`config.mk`:
```
export PLATFORM = asap7
export DESIGN_NAME = digit_timer_ctrl
export DESIGN_NICKNAME = d
export VERILOG_FILES = /design/src/rtl/digit_timer_ctrl.sv
export SDC_FILE = /design/constraint.sdc
export NUM_CORES = 1
export LEC_CHECK = 0
export BUFFER_PORTS_ARGS = -buffer_cell BUFx2_ASAP7_75t_R
export CAP_MARGIN = 25
export CORE_UTILIZATION = 62
export CORNER = BC
export DETAILED_ROUTE_END_ITERATION = 8
export PLACE_DENSITY = 0.91
export SLEW_MARGIN = 0
export SYNTH_ARGS = -nofsm -noshare
export SYNTH_HDL_FRONTEND = slang
export SYNTH_SLANG_ARGS = --single-unit
```
`constraint.sdc`:
```
# times in ps, capacitances in fF
create_clock -name clk -period 535 [get_ports clk]
set_clock_uncertainty 10 [all_clocks]
set_input_delay 107 -clock clk [delete_from_list [all_inputs] [get_ports clk]]
set_output_delay 107 -clock clk [all_outputs]
set_load 5 [all_outputs]
```
`src/rtl/digit_timer_ctrl.sv`:
```
// Purpose : sequences three BCD digits into a cycle count (one shift-add MAC per clock), counts it down, then flags done/irq.
// Latency : start accepted in cycle T -> CALC T+1..T+3 -> RUN from T+4 with remain=N -> done pulse in T+4+N (pause low).
// Backpressure: none; start is ignored while busy, pause freezes the countdown in RUN, stop aborts from any state.
//
// Ports:
//   clk, rst_n            clock and asynchronous active-low reset
//   start, stop, pause    control requests (start sampled only in IDLE, pause is a level)
//   d1, d2, d3            BCD digits weighted by W1, W2, W3
//   irq_ack               clears the sticky irq flag
//   busy                  high while in CALC or RUN
//   remain                cycles left in RUN; running accumulator in CALC
//   done                  one-cycle completion pulse
//   irq, err              sticky completion flag and sticky bad-digit flag
module digit_timer_ctrl #(
    parameter int               CNT_W = 30,
    parameter logic [CNT_W-1:0] W1    = CNT_W'(100_000_000),
    parameter logic [CNT_W-1:0] W2    = CNT_W'(10_000_000),
    parameter logic [CNT_W-1:0] W3    = CNT_W'(1_000_000)
) (
    input  logic             clk,
    input  logic             rst_n,
    input  logic             start,
    input  logic             stop,
    input  logic             pause,
    input  logic [3:0]       d1,
    input  logic [3:0]       d2,
    input  logic [3:0]       d3,
    input  logic             irq_ack,
    output logic             busy,
    output logic [CNT_W-1:0] remain,
    output logic             done,
    output logic             irq,
    output logic             err
);

    typedef enum logic [1:0] {
        ST_IDLE = 2'd0,
        ST_CALC = 2'd1,
        ST_RUN  = 2'd2
    } state_t;

    state_t             state_q, state_d;
    logic [1:0]         step_q, step_d;
    logic [3:0]         d1_q, d1_d;
    logic [3:0]         d2_q, d2_d;
    logic [3:0]         d3_q, d3_d;
    logic [CNT_W-1:0]   remain_q, remain_d;
    logic               done_q, done_d;
    logic               irq_q, irq_d;
    logic               err_q, err_d;

    logic               irq_set;
    logic               digits_ok;
    logic [CNT_W-1:0]   prod1, prod2, prod3;
    logic [CNT_W-1:0]   term;
    logic [CNT_W-1:0]   acc_next;

    // Digit times a constant weight as a sum of shifted copies of the weight;
    // with a constant weight each shift is just wiring.
    function automatic logic [CNT_W-1:0] shift_add(input logic [3:0] dig,
                                                   input logic [CNT_W-1:0] wgt);
        logic [CNT_W-1:0] sum;
        sum = '0;
        for (int i = 0; i < 4; i++) begin
            if (dig[i]) begin
                sum = sum + (wgt << i);
            end
        end
        return sum;
    endfunction

    assign digits_ok = (d1 <= 4'd9) && (d2 <= 4'd9) && (d3 <= 4'd9);

    // Largest sum is 9*(W1+W2+W3) = 999,000,000 which fits in 30 bits.
    always_comb begin
        prod1 = shift_add(d1_q, W1);
        prod2 = shift_add(d2_q, W2);
        prod3 = shift_add(d3_q, W3);
        case (step_q)
            2'd0:    term = prod1;
            2'd1:    term = prod2;
            default: term = prod3;
        endcase
        acc_next = remain_q + term;
    end

    always_comb begin
        state_d  = state_q;
        step_d   = step_q;
        d1_d     = d1_q;
        d2_d     = d2_q;
        d3_d     = d3_q;
        remain_d = remain_q;
        done_d   = 1'b0;
        irq_set  = 1'b0;
        err_d    = err_q;

        case (state_q)
            ST_IDLE: begin
                // stop beats start; a rejected start leaves the latches untouched
                if (start && !stop) begin
                    if (digits_ok) begin
                        d1_d     = d1;
                        d2_d     = d2;
                        d3_d     = d3;
                        remain_d = '0;
                        step_d   = 2'd0;
                        err_d    = 1'b0;
                        state_d  = ST_CALC;
                    end else begin
                        err_d = 1'b1;
                    end
                end
            end

            ST_CALC: begin
                if (stop) begin
                    state_d  = ST_IDLE;
                    remain_d = '0;
                    step_d   = 2'd0;
                end else if (step_q == 2'd2) begin
                    step_d = 2'd0;
                    if (acc_next != '0) begin
                        remain_d = acc_next;
                        state_d  = ST_RUN;
                    end else begin
                        // zero-length timer completes straight out of CALC
                        remain_d = '0;
                        state_d  = ST_IDLE;
                        done_d   = 1'b1;
                        irq_set  = 1'b1;
                    end
                end else begin
                    remain_d = acc_next;
                    step_d   = step_q + 2'd1;
                end
            end

            ST_RUN: begin
                if (stop) begin
                    state_d  = ST_IDLE;
                    remain_d = '0;
                end else if (!pause) begin
                    if (remain_q == CNT_W'(1)) begin
                        remain_d = '0;
                        state_d  = ST_IDLE;
                        done_d   = 1'b1;
                        irq_set  = 1'b1;
                    end else begin
                        remain_d = remain_q - CNT_W'(1);
                    end
                end
            end

            default: begin
                state_d  = ST_IDLE;
                remain_d = '0;
                step_d   = 2'd0;
            end
        endcase

        // a completion in the same cycle as an ack keeps irq set
        if (irq_set) begin
            irq_d = 1'b1;
        end else if (irq_ack) begin
            irq_d = 1'b0;
        end else begin
            irq_d = irq_q;
        end
    end

    always_ff @(posedge clk or negedge rst_n) begin
        if (!rst_n) begin
            state_q  <= ST_IDLE;
            step_q   <= 2'd0;
            d1_q     <= 4'd0;
            d2_q     <= 4'd0;
            d3_q     <= 4'd0;
            remain_q <= '0;
            done_q   <= 1'b0;
            irq_q    <= 1'b0;
            err_q    <= 1'b0;
        end else begin
            state_q  <= state_d;
            step_q   <= step_d;
            d1_q     <= d1_d;
            d2_q     <= d2_d;
            d3_q     <= d3_d;
            remain_q <= remain_d;
            done_q   <= done_d;
            irq_q    <= irq_d;
            err_q    <= err_d;
        end
    end

    assign busy   = (state_q == ST_CALC) || (state_q == ST_RUN);
    assign remain = remain_q;
    assign done   = done_q;
    assign irq    = irq_q;
    assign err    = err_q;

endmodule

```
# == Word-level counts from Yosys, hierarchy flattened ==
# Cells that the tools add are included.
# Widths: inputs -> output; s select.
# word_totals
input_bits,18
word_cells,95
output_inout_bits,34
register_bits,49
# classes
n_mux,46
n_reduce_logical,14
bitwise_logic,1
n_eq_ne,10
n_lt_le_gt_ge,3
add_sub_neg,12
# op_table
operator,count
$mux 30,17
$pmux 30 s3,1
$pmux 30 s2,1
$add 30x21->30 const B,1
$add 30x22->30 const B,1
$add 30x23->30 const B,1
$add 30x25->30 const B,1
$add 30x26->30 const B,1
$add 30x27->30 const B,1
$add 30x28->30 const B,1
$add 30x29->30 const B,1
$add 30x30->30,1
$add 30x30->30 const B,1
$eq 30x1->1 const B,1
$reduce_bool 30->1,1
$sub 30x1->30 const B,1
$mux 27,1
$mux 2,12
$mux 24,1
$mux 20,1
$le 4x4->1 const B,3
$pmux 2 s3,2
$mux 1,9
$ne 3x3->1 const B,3
14 further kinds,22

# == Logic depth before layout (Yosys ltp) ==
# Gate-level depths: netlist of the first run.
# depth
word_depth,15
mapped_depth,19
ltp_nobuf,17

# == Worst setup path before layout of the first run ==
# No wires, ideal clock.
# synth_path
path_kind,register -> register
startpoint,reg d3_q[1]
endpoint,"reg remain_q[3], in the netlist remain[3]"
setup_time_ps,14.9
slack_ps,68.0
arrival_ps,442.1
path_buffers,1
required_time_ps,510.1
path_stages_with_launch,19
cell_sequence,DFFASRHQNx1 -> BUFx3 -> OR2x2 -> OA31x2 -> INVx1 -> FAx1 -> MAJx2 -> OA21x2 -> MAJx2 -> MAJx2 -> OR4x1 -> AND2x2 -> XNOR2x2 -> AND5x1 -> AND5x1 -> AND5x2 -> AO31x2 -> AND2x4 -> AO32x2
# synth_via
elab_chain_cells,12
# synth_lines
item,line_no,source
from (decl),46,"logic [3:0] d3_q, d3_d;"
from (signal assigned),178,d3_q <= 4'd0;
from (signal assigned),188,d3_q <= d3_d;
$mux 30 *,65,if (dig[i]) begin
$add 30x22->30,66,sum = sum + (wgt << i);
$mux 30 *,65,
$add 30x23->30,66,
$mux 30 *,65,
$pmux 30 s2 *,79,case (step_q)
$add 30x30->30 *,84,acc_next = remain_q + term;
$reduce_bool 30->1,123,if (acc_next != '0) begin
$mux 30,123,
$mux 30 *,121,end else if (step_q == 2'd2) begin
$mux 30 *,117,if (stop) begin
$pmux 30 s3 *,98,case (state_q)
to (signal assigned),189,remain_q <= remain_d;
to (decl),47,"logic [CNT_W-1:0] remain_q, remain_d;"
# Every way passes the cells marked *; elsewhere a longest branch is shown, timed or not.
# A chain may end at the register's enable or synchronous reset.

# == Worst setup path in the final report of the first run ==
# layout_path
startpoint,reg step_q[1]
endpoint,"reg remain_q[3], in the netlist remain[3]"
# layout_via
elab_chain_cells,8
elab_cells_between_ends,10
cone_classes,add/sub: 1; eq/ne: 2; mux: 5; reduce/logical: 2
# layout_lines
item,line_no,source
from (decl),43,"logic [1:0] step_q, step_d;"
from (signal assigned),185,step_q <= step_d;
$eq 2x1->1 or $logic_not 2->1 (tied branches),79,
$pmux 30 s2,79,
$add 30x30->30,84,
$reduce_bool 30->1,123,
$mux 30,123,
$mux 30 *,121,
$mux 30 *,117,
$pmux 30 s3 *,98,
# Marked as above.

==> flow_metrics.env, run 1 <==
export IMPL_status="finished, final reports clean"
export IMPL_port_buffers=51
export IMPL_post_route_util=0.6730
export IMPL_drive_gt1_frac=0.3491
export IMPL_period_share=0.9080
export IMPL_seqCellArea_um2=18.57
export IMPL_clk_pin_slew_ps=22
export IMPL_drv_cap=0
export IMPL_cts_setup_buffers=0
export IMPL_setup_worst_path_class="reg -> reg"
export IMPL_postLayoutCellArea_um2=96.71
export IMPL_antennaDiodeCount=0
export IMPL_post_route_min_period_ps=485.8
export IMPL_clock_latency_ps=46
export IMPL_synthArstFlopShare=1.000
export IMPL_dp_hpwl_um=1733
export IMPL_hold_viol=0
export IMPL_synth_top_flop_cell="DFFASRHQNx1"
export IMPL_ys_types=51
export IMPL_synth_cells=740
export IMPL_final_cell_mix="AO21x1 (71), INVx1 (65), XNOR2x2 (51), BUFx2 (51)"
export IMPL_placed_area_um2=95.86
export IMPL_synth_seq_area_share=0.2033
export IMPL_dr_wl_m4_um=299
export IMPL_cp_start_kind="flip-flop"
export IMPL_maxSlewViolCount=0
export IMPL_clock_root_buffer="BUFx4"
export IMPL_grt_pass1_vias=6788
export IMPL_max_slew_margin_rel=0.4288
export IMPL_rsz0062_at_grt="no"
export IMPL_cts_htree_levels=2
export IMPL_via_count=7611
export IMPL_synth_cell_area_um2=91.37
export IMPL_setup_tns_ps=0
export IMPL_setup_viol=0
export IMPL_cts_inserted_buffers=5
export IMPL_drt_m2_wl_um=685
export IMPL_grt_total_usage=0.1325
export IMPL_die_w_um=14.14
export IMPL_peakVddDrop_v=0.005055
export IMPL_tightest_slew_ps=182.8
export IMPL_arrival_ps=510
export IMPL_dr_pass1_iters=4
export IMPL_synth_top_area_frac=0.2033
export IMPL_power_leakage_uw=0.05851
export IMPL_nFillCells=709
export IMPL_crit_fanout=16
export IMPL_yosysTopAreaCell="DFFASRHQNx1"
export IMPL_power_density_nw_per_um2=20450
export IMPL_wl_um=2180
export IMPL_max_freq_mhz=2059
export IMPL_ys_top_cells_by_area="DFFASRHQNx1 (20%), XNOR2x2 (9.0%), AO21x1 (6.8%)"
export IMPL_dr_wl_m3_um=1137
export IMPL_start_util=0.6359
export IMPL_syn_avg_cell_area_um2=0.1235
export IMPL_synth_seq_cells=49
export IMPL_holdBufCountCts=0
export IMPL_final_nets=820
export IMPL_ioPinCount=52
export IMPL_clockBufferDepth=2
export IMPL_fin_cells=890
export IMPL_ant_nets=0
export IMPL_via_per_inst=8.552
export IMPL_wl_per_cell_um=2.449
export IMPL_row_count=44
export IMPL_area_delta_synth_final_pct=5.840
export IMPL_clkSinkCount=49
export IMPL_layout_commonest_cell="AO21x1"
export IMPL_die_h_um=14.14
export IMPL_overflow=0
export IMPL_cts_resized=0
export IMPL_hold_path_class="reg -> reg"
export IMPL_gp_congestion=0.6050
export IMPL_dieArea_um2=199.9
export IMPL_dp_cells=882
export IMPL_grt_max_degree=50
export IMPL_required_ps=559
export IMPL_ys_warn_count=1
export IMPL_grt_pass1_wl_um=3405
export IMPL_crit_path_end_kind="flip-flop"
export IMPL_cts_tree="done"
export IMPL_drt_iter0_markers=236
export IMPL_multi_input_comb_area_um2=64.74
export IMPL_drc=0
export IMPL_design_core_area_um2=143.7
==> report_power, final <==
part	switching [µW]	total [µW]	internal [µW]
combinational	852	1620	772
sequential	112	272	161
clock	48.6	81.8	33.2
total	1010	1980	965
==> per-stage QoR <==
stage	hold slack [ps]	setup WS [ps]	total power (µW)
floorplan	28.23	68.04	1721
global placement	29.44	62.67	1844
detailed placement	30.07	55.89	1869
CTS	30.24	52.61	1950
global route	31.17	34.84	2026
finish	30.38	49.22	1978
==> final cells by class <==
cell class	instances	share of cell area
Timing Repair Buffer	62	0.05051
Clock inverter	2	0.001658
Multi-Input combinational cell	567	0.6694
Clock buffer	6	0.007086
Tie cell	49	0.02216
Sequential cell	49	0.1921
Tap cell	88	0.02653
Inverter	67	0.03060
==> cell families after synthesis <==
kind of cell    count (synthesis)  synth area share
compound gates                251            0.3306
xor+xnor                       59            0.1042
flops                          49            0.2033
simple gates                  236            0.2427
fa+ha+maj                      21           0.03096
buf+inv                       123           0.08776
other cells                     1         0.0004787
==> worst max-delay path, cell delays in order, from the launching register on <==
cell         delay [ps]
DFFASRHQNx1          54
INVx2                29
OA31x2               33
INVx1                11
FAx1                 31
MAJx2                28
OA21x2               16
MAJx2                19
MAJx2                19
OR4x1                19
AOI211x1             35
OA21x2               30
AOI211x1             10
AND5x1               32
AND5x2               32
AO31x2               23
AND2x4               20
AO32x2               21
==> sequential cells by signal, indices dropped and copies added (netlist names) <==
signal   flops
d3_q         4
d1_q         4
remain      30
irq          1
step_q       2
d2_q         4
err          1
done         1
state_q      2
==> routing by layer <==
| metal | GRT usage | vias to the layer above | part of all wire |
|---|---|---|---|
| M1 | - | 2720 | - |
| M5 | 0.02102 | 0 | 0.027 |
| M6 | 0 | 0 | 0 |
| M4 | 0.03384 | 81 | 0.14 |
| M3 | 0.2943 | 709 | 0.52 |
| M7 | 0 | - | 0 |
| M2 | 0.2890 | 4101 | 0.31 |
==> final timing paths <==
check | start | endpoint | slack (ps) | cells after the start
max | step_q[1] | remain[3] | 49 | 17
min | err | err | 30 | 1
max reg2reg | step_q[1] | remain[3] | 49 | 17
min reg2reg | err | err | 30 | 1
max in group asynchronous | rst_n | d2_q[1] | 398 | 1
min in group asynchronous | rst_n | remain[23] | 78 | 1
==> synthesized netlist by cell type (29+ instances only) <==
master       count
NAND2x1         30
INVx1           65
AND2x2          29
OAI21x1         35
AND3x1          40
DFFASRHQNx1     49
OR3x1           33
NOR2x1          35
XNOR2x2         51
AO21x1          71
OA21x2          34
BUFx2           35
No activity file was read; power rests on OpenSTA's default activity.
==> run 2: changes to the inputs <==
--- a/config.mk
+++ b/config.mk
@@ -7,10 +7,11 @@
 export LEC_CHECK = 0
 export BUFFER_PORTS_ARGS = -buffer_cell BUFx2_ASAP7_75t_R
 export CAP_MARGIN = 25
-export CORE_UTILIZATION = 62
+export CORE_UTILIZATION = 63
 export CORNER = BC
+export CTS_BUF_LIST = BUFx4_ASAP7_75t_R
 export DETAILED_ROUTE_END_ITERATION = 8
-export PLACE_DENSITY = 0.91
+export PLACE_DENSITY = 0.92
 export SLEW_MARGIN = 0
 export SYNTH_ARGS = -nofsm -noshare
 export SYNTH_HDL_FRONTEND = slang
==> run 2 against run 1 <==
Sequential share of layout area hardly changed. Clock power is 5.1% lower. Sequential power hardly changed. Critical path type unchanged. Critical endpoint unchanged.
==> flow_metrics.env, run 2 (synthesis gave the netlist of run 1 again) <==
export IMPL_die_w_um=14.04
export IMPL_cp_start_kind="flip-flop"
export IMPL_path_buf_inv=2
export IMPL_crit_chain="INVx2 -> OA31x2 -> INVx1 -> FAx1 -> MAJx2 -> OA21x2 -> MAJx2 -> MAJx2 -> OR4x1 -> AOI211x1 -> OA21x2 -> AOI211x1 -> AND5x1 -> AND5x2 -> AO31x2 -> AND2x4 -> AO32x2"
export IMPL_status="finished, final reports clean"
export IMPL_port_buffers=51
export IMPL_power_leakage_uw=0.05858
export IMPL_drive_gt1_frac=0.3499
export IMPL_cts_tree="done"
export IMPL_cts_resized=0
export IMPL_tightest_slew_ps=199.9
export IMPL_setup_worst_path_class="reg -> reg"
export IMPL_critPathTopFamily="compound AO/OA/AOI/OAI gates"
export IMPL_crit_path_end_kind="flip-flop"
export IMPL_post_route_util=0.6792
export IMPL_peakVddDrop_v=0.005014
export IMPL_crit_fanout=16
export IMPL_wl_um=2147
export IMPL_dr_pass1_iters=4
export IMPL_clockBufferDepth=2
export IMPL_wl_per_cell_um=2.410
export IMPL_dieArea_um2=197.2
export IMPL_ant_nets=0
export IMPL_hold_viol=0
export IMPL_power_density_nw_per_um2=20390
export IMPL_clock_root_buffer="BUFx4"
export IMPL_overflow=0
export IMPL_power_uw=1973
export IMPL_grt_pass1_wl_um=3356
export IMPL_ioPinCount=52
export IMPL_maxSlewViolCount=0
export IMPL_area_delta_synth_final_pct=5.856
export IMPL_crit_path_max_incr_delay_ps=54
export IMPL_start_util=0.6416
export IMPL_antennaDiodeCount=0
export IMPL_via_per_inst=8.517
export IMPL_required_ps=558
export IMPL_dp_hpwl_um=1736
export IMPL_drv_cap=0
export IMPL_post_route_min_period_ps=486.6
export IMPL_setup_tns_ps=0
export IMPL_whs_ps=30.49
export IMPL_largest_reg_flops=30
export IMPL_holdBufCountCts=0
export IMPL_hold_path_class="reg -> reg"
export IMPL_period_share=0.9096
export IMPL_grt_pass1_vias=6814
export IMPL_cts_inserted_buffers=5
export IMPL_max_slew_margin_rel=0.3755
export IMPL_final_nets=821
export IMPL_clk_pin_slew_ps=22
export IMPL_die_h_um=14.04
export IMPL_gp_congestion=0.6213
export IMPL_final_cell_mix="AO21x1 (71), INVx1 (65), XNOR2x2 (51), BUFx2 (51)"
export IMPL_cts_htree_levels=2
export IMPL_grt_max_degree=50
export IMPL_rsz0062_at_grt="no"
export IMPL_cts_setup_buffers=0
export IMPL_layout_commonest_cell="AO21x1"
export IMPL_clkSinkCount=49
export IMPL_grt_total_usage=0.1310
export IMPL_row_count=44
export IMPL_design_core_area_um2=142.4
export IMPL_max_freq_mhz=2055
export IMPL_postLayoutCellArea_um2=96.72
export IMPL_slowest_stage="DFFASRHQNx1"
export IMPL_via_count=7589
export IMPL_drt_iter0_markers=221
export IMPL_crit_top_cell="MAJx2"
export IMPL_placed_area_um2=95.95
export IMPL_arrival_ps=510
export IMPL_drc=0
export IMPL_clock_latency_ps=47
export IMPL_setup_viol=0
run 2: where the power goes:
group	leakage [µW]	internal (µW)	total [µW]	switching (µW)
sequential	0.00520	160	269	109
clock	0.000576	26.5	77.6	51.1
combinational	0.0528	772	1630	853
total	0.0586	959	1970	1010
run 2: through the flow:
| stage | instances | setup slack (ps) |
|---|---|---|
| global placement | 882 | 61.85 |
| CTS | 891 | 51.05 |
| global route | 891 | 37.91 |
| finish | 891 | 48.37 |
| detailed placement | 883 | 55.30 |
| floorplan | 788 | 68.04 |
run 2: final timing paths:
| path | startpoint | to | slack, ps | cells after the start |
|---|---|---|---|---|
| min in group asynchronous | rst_n | remain[21] | 69 | 1 |
| min | err | err | 30 | 1 |
| min reg2reg | err | err | 30 | 1 |
| max reg2reg | step_q[1] | remain[3] | 48 | 17 |
| max in group asynchronous | rst_n | d1_q[1] | 392 | 1 |
| max | step_q[1] | remain[3] | 48 | 17 |
run 2: layer usage:
metal | share of wire | wire length (µm) | vias to the layer above | global-route usage
M7 | 0 | 0 | - | 0
M6 | 0 | 0 | 0 | 0
M5 | 0.035 | 75 | 2 | 0.03252
M4 | 0.12 | 265 | 92 | 0.03238
M3 | 0.53 | 1142 | 645 | 0.2920
M2 | 0.31 | 663 | 4127 | 0.2744
M1 | - | - | 2723 | -
run 2: cell type report:
| class | count | area, µm² |
|---|---|---|
| Tap cell | 88 | 2.566 |
| Clock buffer | 5 | 0.5103 |
| Tie cell | 49 | 2.143 |
| Timing Repair Buffer | 63 | 4.972 |
| Fill cell | 712 | 45.69 |
| Clock inverter | 3 | 0.2624 |
| Sequential cell | 49 | 18.57 |
| Inverter | 67 | 2.960 |
| Multi-Input combinational cell | 567 | 64.74 |
==> run 3: changes to the inputs <==
--- a/config.mk
+++ b/config.mk
@@ -7,11 +7,11 @@
 export LEC_CHECK = 0
 export BUFFER_PORTS_ARGS = -buffer_cell BUFx2_ASAP7_75t_R
 export CAP_MARGIN = 25
-export CORE_UTILIZATION = 63
+export CORE_UTILIZATION = 66
 export CORNER = BC
 export CTS_BUF_LIST = BUFx4_ASAP7_75t_R
 export DETAILED_ROUTE_END_ITERATION = 8
-export PLACE_DENSITY = 0.92
+export PLACE_DENSITY = 0.95
 export SLEW_MARGIN = 0
 export SYNTH_ARGS = -nofsm -noshare
 export SYNTH_HDL_FRONTEND = slang
==> constraint.sdc (replaced) <==
# times in ps, capacitances in fF
create_clock -name clk -period 600 [get_ports clk]
set_clock_uncertainty 10 [all_clocks]
set_input_delay 120 -clock clk [delete_from_list [all_inputs] [get_ports clk]]
set_output_delay 120 -clock clk [all_outputs]
set_load 5 [all_outputs]
==> run 3 against run 2 <==
Via count fell by 0.83%. Count of clock-buffer cells in the layout unchanged. First-iteration DRC count increased by 12%. Sequential share of layout area increased by 0.16 points. Non-clock buffer count is 9 lower. Fmax decreased by 5.5%. Cell count down 1.2%. Final area shrank 0.83%. Critical endpoint unchanged. Largest power group unchanged.
==> flow_metrics.env, run 3 (synthesis gave the netlist of run 1 again) <==
export IMPL_cts_inserted_buffers=5
export IMPL_ff2ff_setup_slack_ps=85
export IMPL_grt_max_degree=50
export IMPL_min_from="err"
export IMPL_clkSinkCount=49
export IMPL_drc=0
export IMPL_clockBufferDepth=2
export IMPL_via_count=7526
export IMPL_clock_latency_ps=49
export IMPL_max_freq_mhz=1941
export IMPL_start_util=0.6716
export IMPL_timing_rr_start="step_q[1]"
export IMPL_post_route_min_period_ps=515.1
export IMPL_via_per_inst=8.552
export IMPL_overflow=0
export IMPL_dp_hpwl_um=1697
export IMPL_wl_um=2173
export IMPL_dp_slack_ps=96.61
export IMPL_rsz0062_at_grt="no"
export IMPL_clock_root_buffer="BUFx4"
export IMPL_crit_fanout=19
export IMPL_dieArea_um2=189.5
export IMPL_grt_pass1_vias=6851
export IMPL_row_count=43
export IMPL_final_cell_mix="AO21x1 (71), INVx1 (65), XNOR2x2 (51), BUFx2 (51)"
export IMPL_power_density_nw_per_um2=18230
export IMPL_required_ps=626
export IMPL_dp_cells=872
export IMPL_clk_pin_slew_ps=24
export IMPL_fin_cells=880
export IMPL_antennaDiodeCount=0
export IMPL_ant_nets=0
export IMPL_drive_gt1_frac=0.3426
export IMPL_crit_path_end_kind="flip-flop"
export IMPL_r2r_cells=18
export IMPL_rr_endpoint="remain[3]"
export IMPL_peakVddDrop_v=0.005091
export IMPL_hold_depth=1
export IMPL_cts_resized=0
export IMPL_setup_worst_path_class="reg -> reg"
export IMPL_port_buffers=51
export IMPL_hold_path_class="reg -> reg"
export IMPL_largest_reg_flops=30
export IMPL_die_w_um=13.77
export IMPL_drt_iter0_markers=248
export IMPL_wl_per_cell_um=2.469
export IMPL_gp_congestion=0.6021
export IMPL_period_share=0.8585
export IMPL_dr_pass1_iters=6
export IMPL_area_delta_synth_final_pct=4.978
export IMPL_max_slew_margin_rel=0.4562
export IMPL_design_core_area_um2=136.0
export IMPL_maxSlewViolCount=0
export IMPL_grt_total_usage=0.1375
export IMPL_whs_endpoint="err"
export IMPL_cts_tree="done"
export IMPL_holdBufCountCts=0
export IMPL_hold_viol=0
export IMPL_cp_start_kind="flip-flop"
export IMPL_setup_slack_ps=84.87
export IMPL_grt_pass1_wl_um=3412
export IMPL_die_h_um=13.77
export IMPL_cts_setup_buffers=0
export IMPL_cts_htree_levels=2
export IMPL_setup_tns_ps=0
export IMPL_power_leakage_uw=0.05767
export IMPL_arrival_ps=541
export IMPL_final_nets=812
export IMPL_status="finished, final reports clean"
export IMPL_ioPinCount=52
export IMPL_drv_cap=0
export IMPL_layout_commonest_cell="AO21x1"
export IMPL_setup_viol=0
export IMPL_tightest_slew_ps=174.0
-- run 3: cell types whose count changed in the layout (fill, tap and decap cells not counted) --
cell	change
BUFx6f	-1
CKINVDCx5p33	+1
BUFx3	-7
INVx3	-1
BUFx12	-1
-- run 3: report_power, final --
group	internal, µW	switching (µW)	total [µW]
Clock	24.4	49.8	74.2
Combinational	678	735	1410
Sequential	143	119	262
Total	846	903	1750
-- run 3: through the flow --
step	area (µm²)	total power [µW]	hold slack (ps)	util
CTS	95.92	1725	31.95	0.7051
finish	95.92	1749	31.05	0.7051
detailed placement	94.90	1650	31.66	0.6976
global route	95.92	1795	32.88	0.7051
global placement	94.90	1626	29.79	0.6976
floorplan	93.47	1535	28.23	-
-- run 3: worst max path at each step --
stage               from  cells after the start   endpoint  slack [ps]
4_1_cts        step_q[1]                     18  remain[3]          93
3_5_place_dp   step_q[1]                     18  remain[3]          97
2_1_floorplan    d3_q[1]                     18  remain[3]         133
3_3_place_gp   step_q[1]                     18  remain[3]         106
6_report       step_q[1]                     18  remain[3]          85
5_1_grt        step_q[1]                     18  remain[3]          73
-- run 3: area by class of cell --
cell class                 instances  area (µm²)
clock buffer                       5      0.5103
clock inverter                     3      0.5103
fill                             647       40.12
inverter                          67       2.960
multi-input combinational        567       64.74
sequential                        49       18.57
tap                               86       2.508
tie                               49       2.143
timing repair buffer              54       3.980
-- run 3: routing by layer --
layer  GRT usage  routed length [µm]  share of wire
M5       0.02940                  54          0.025
M3        0.3083                1170           0.54
M6             0                   1        0.00046
M2        0.2961                 650           0.30
M4       0.02920                 298           0.14
M7             0                   0              0
-- run 3: critical path, cell delays in order, from the launching register on --
cell and delay (ps):
DFFASRHQNx1 46, BUFx3 28, INVx2 31, OA31x2 34, INVx1 11, FAx1 32
MAJx2 28, OA21x2 16, MAJx2 19, MAJx2 19, OR4x1 19, AOI211x1 34
OA21x2 30, AOI211x1 11, AND5x1 32, AND5x2 32, AO31x2 24, AND2x4 20
AO32x2 21
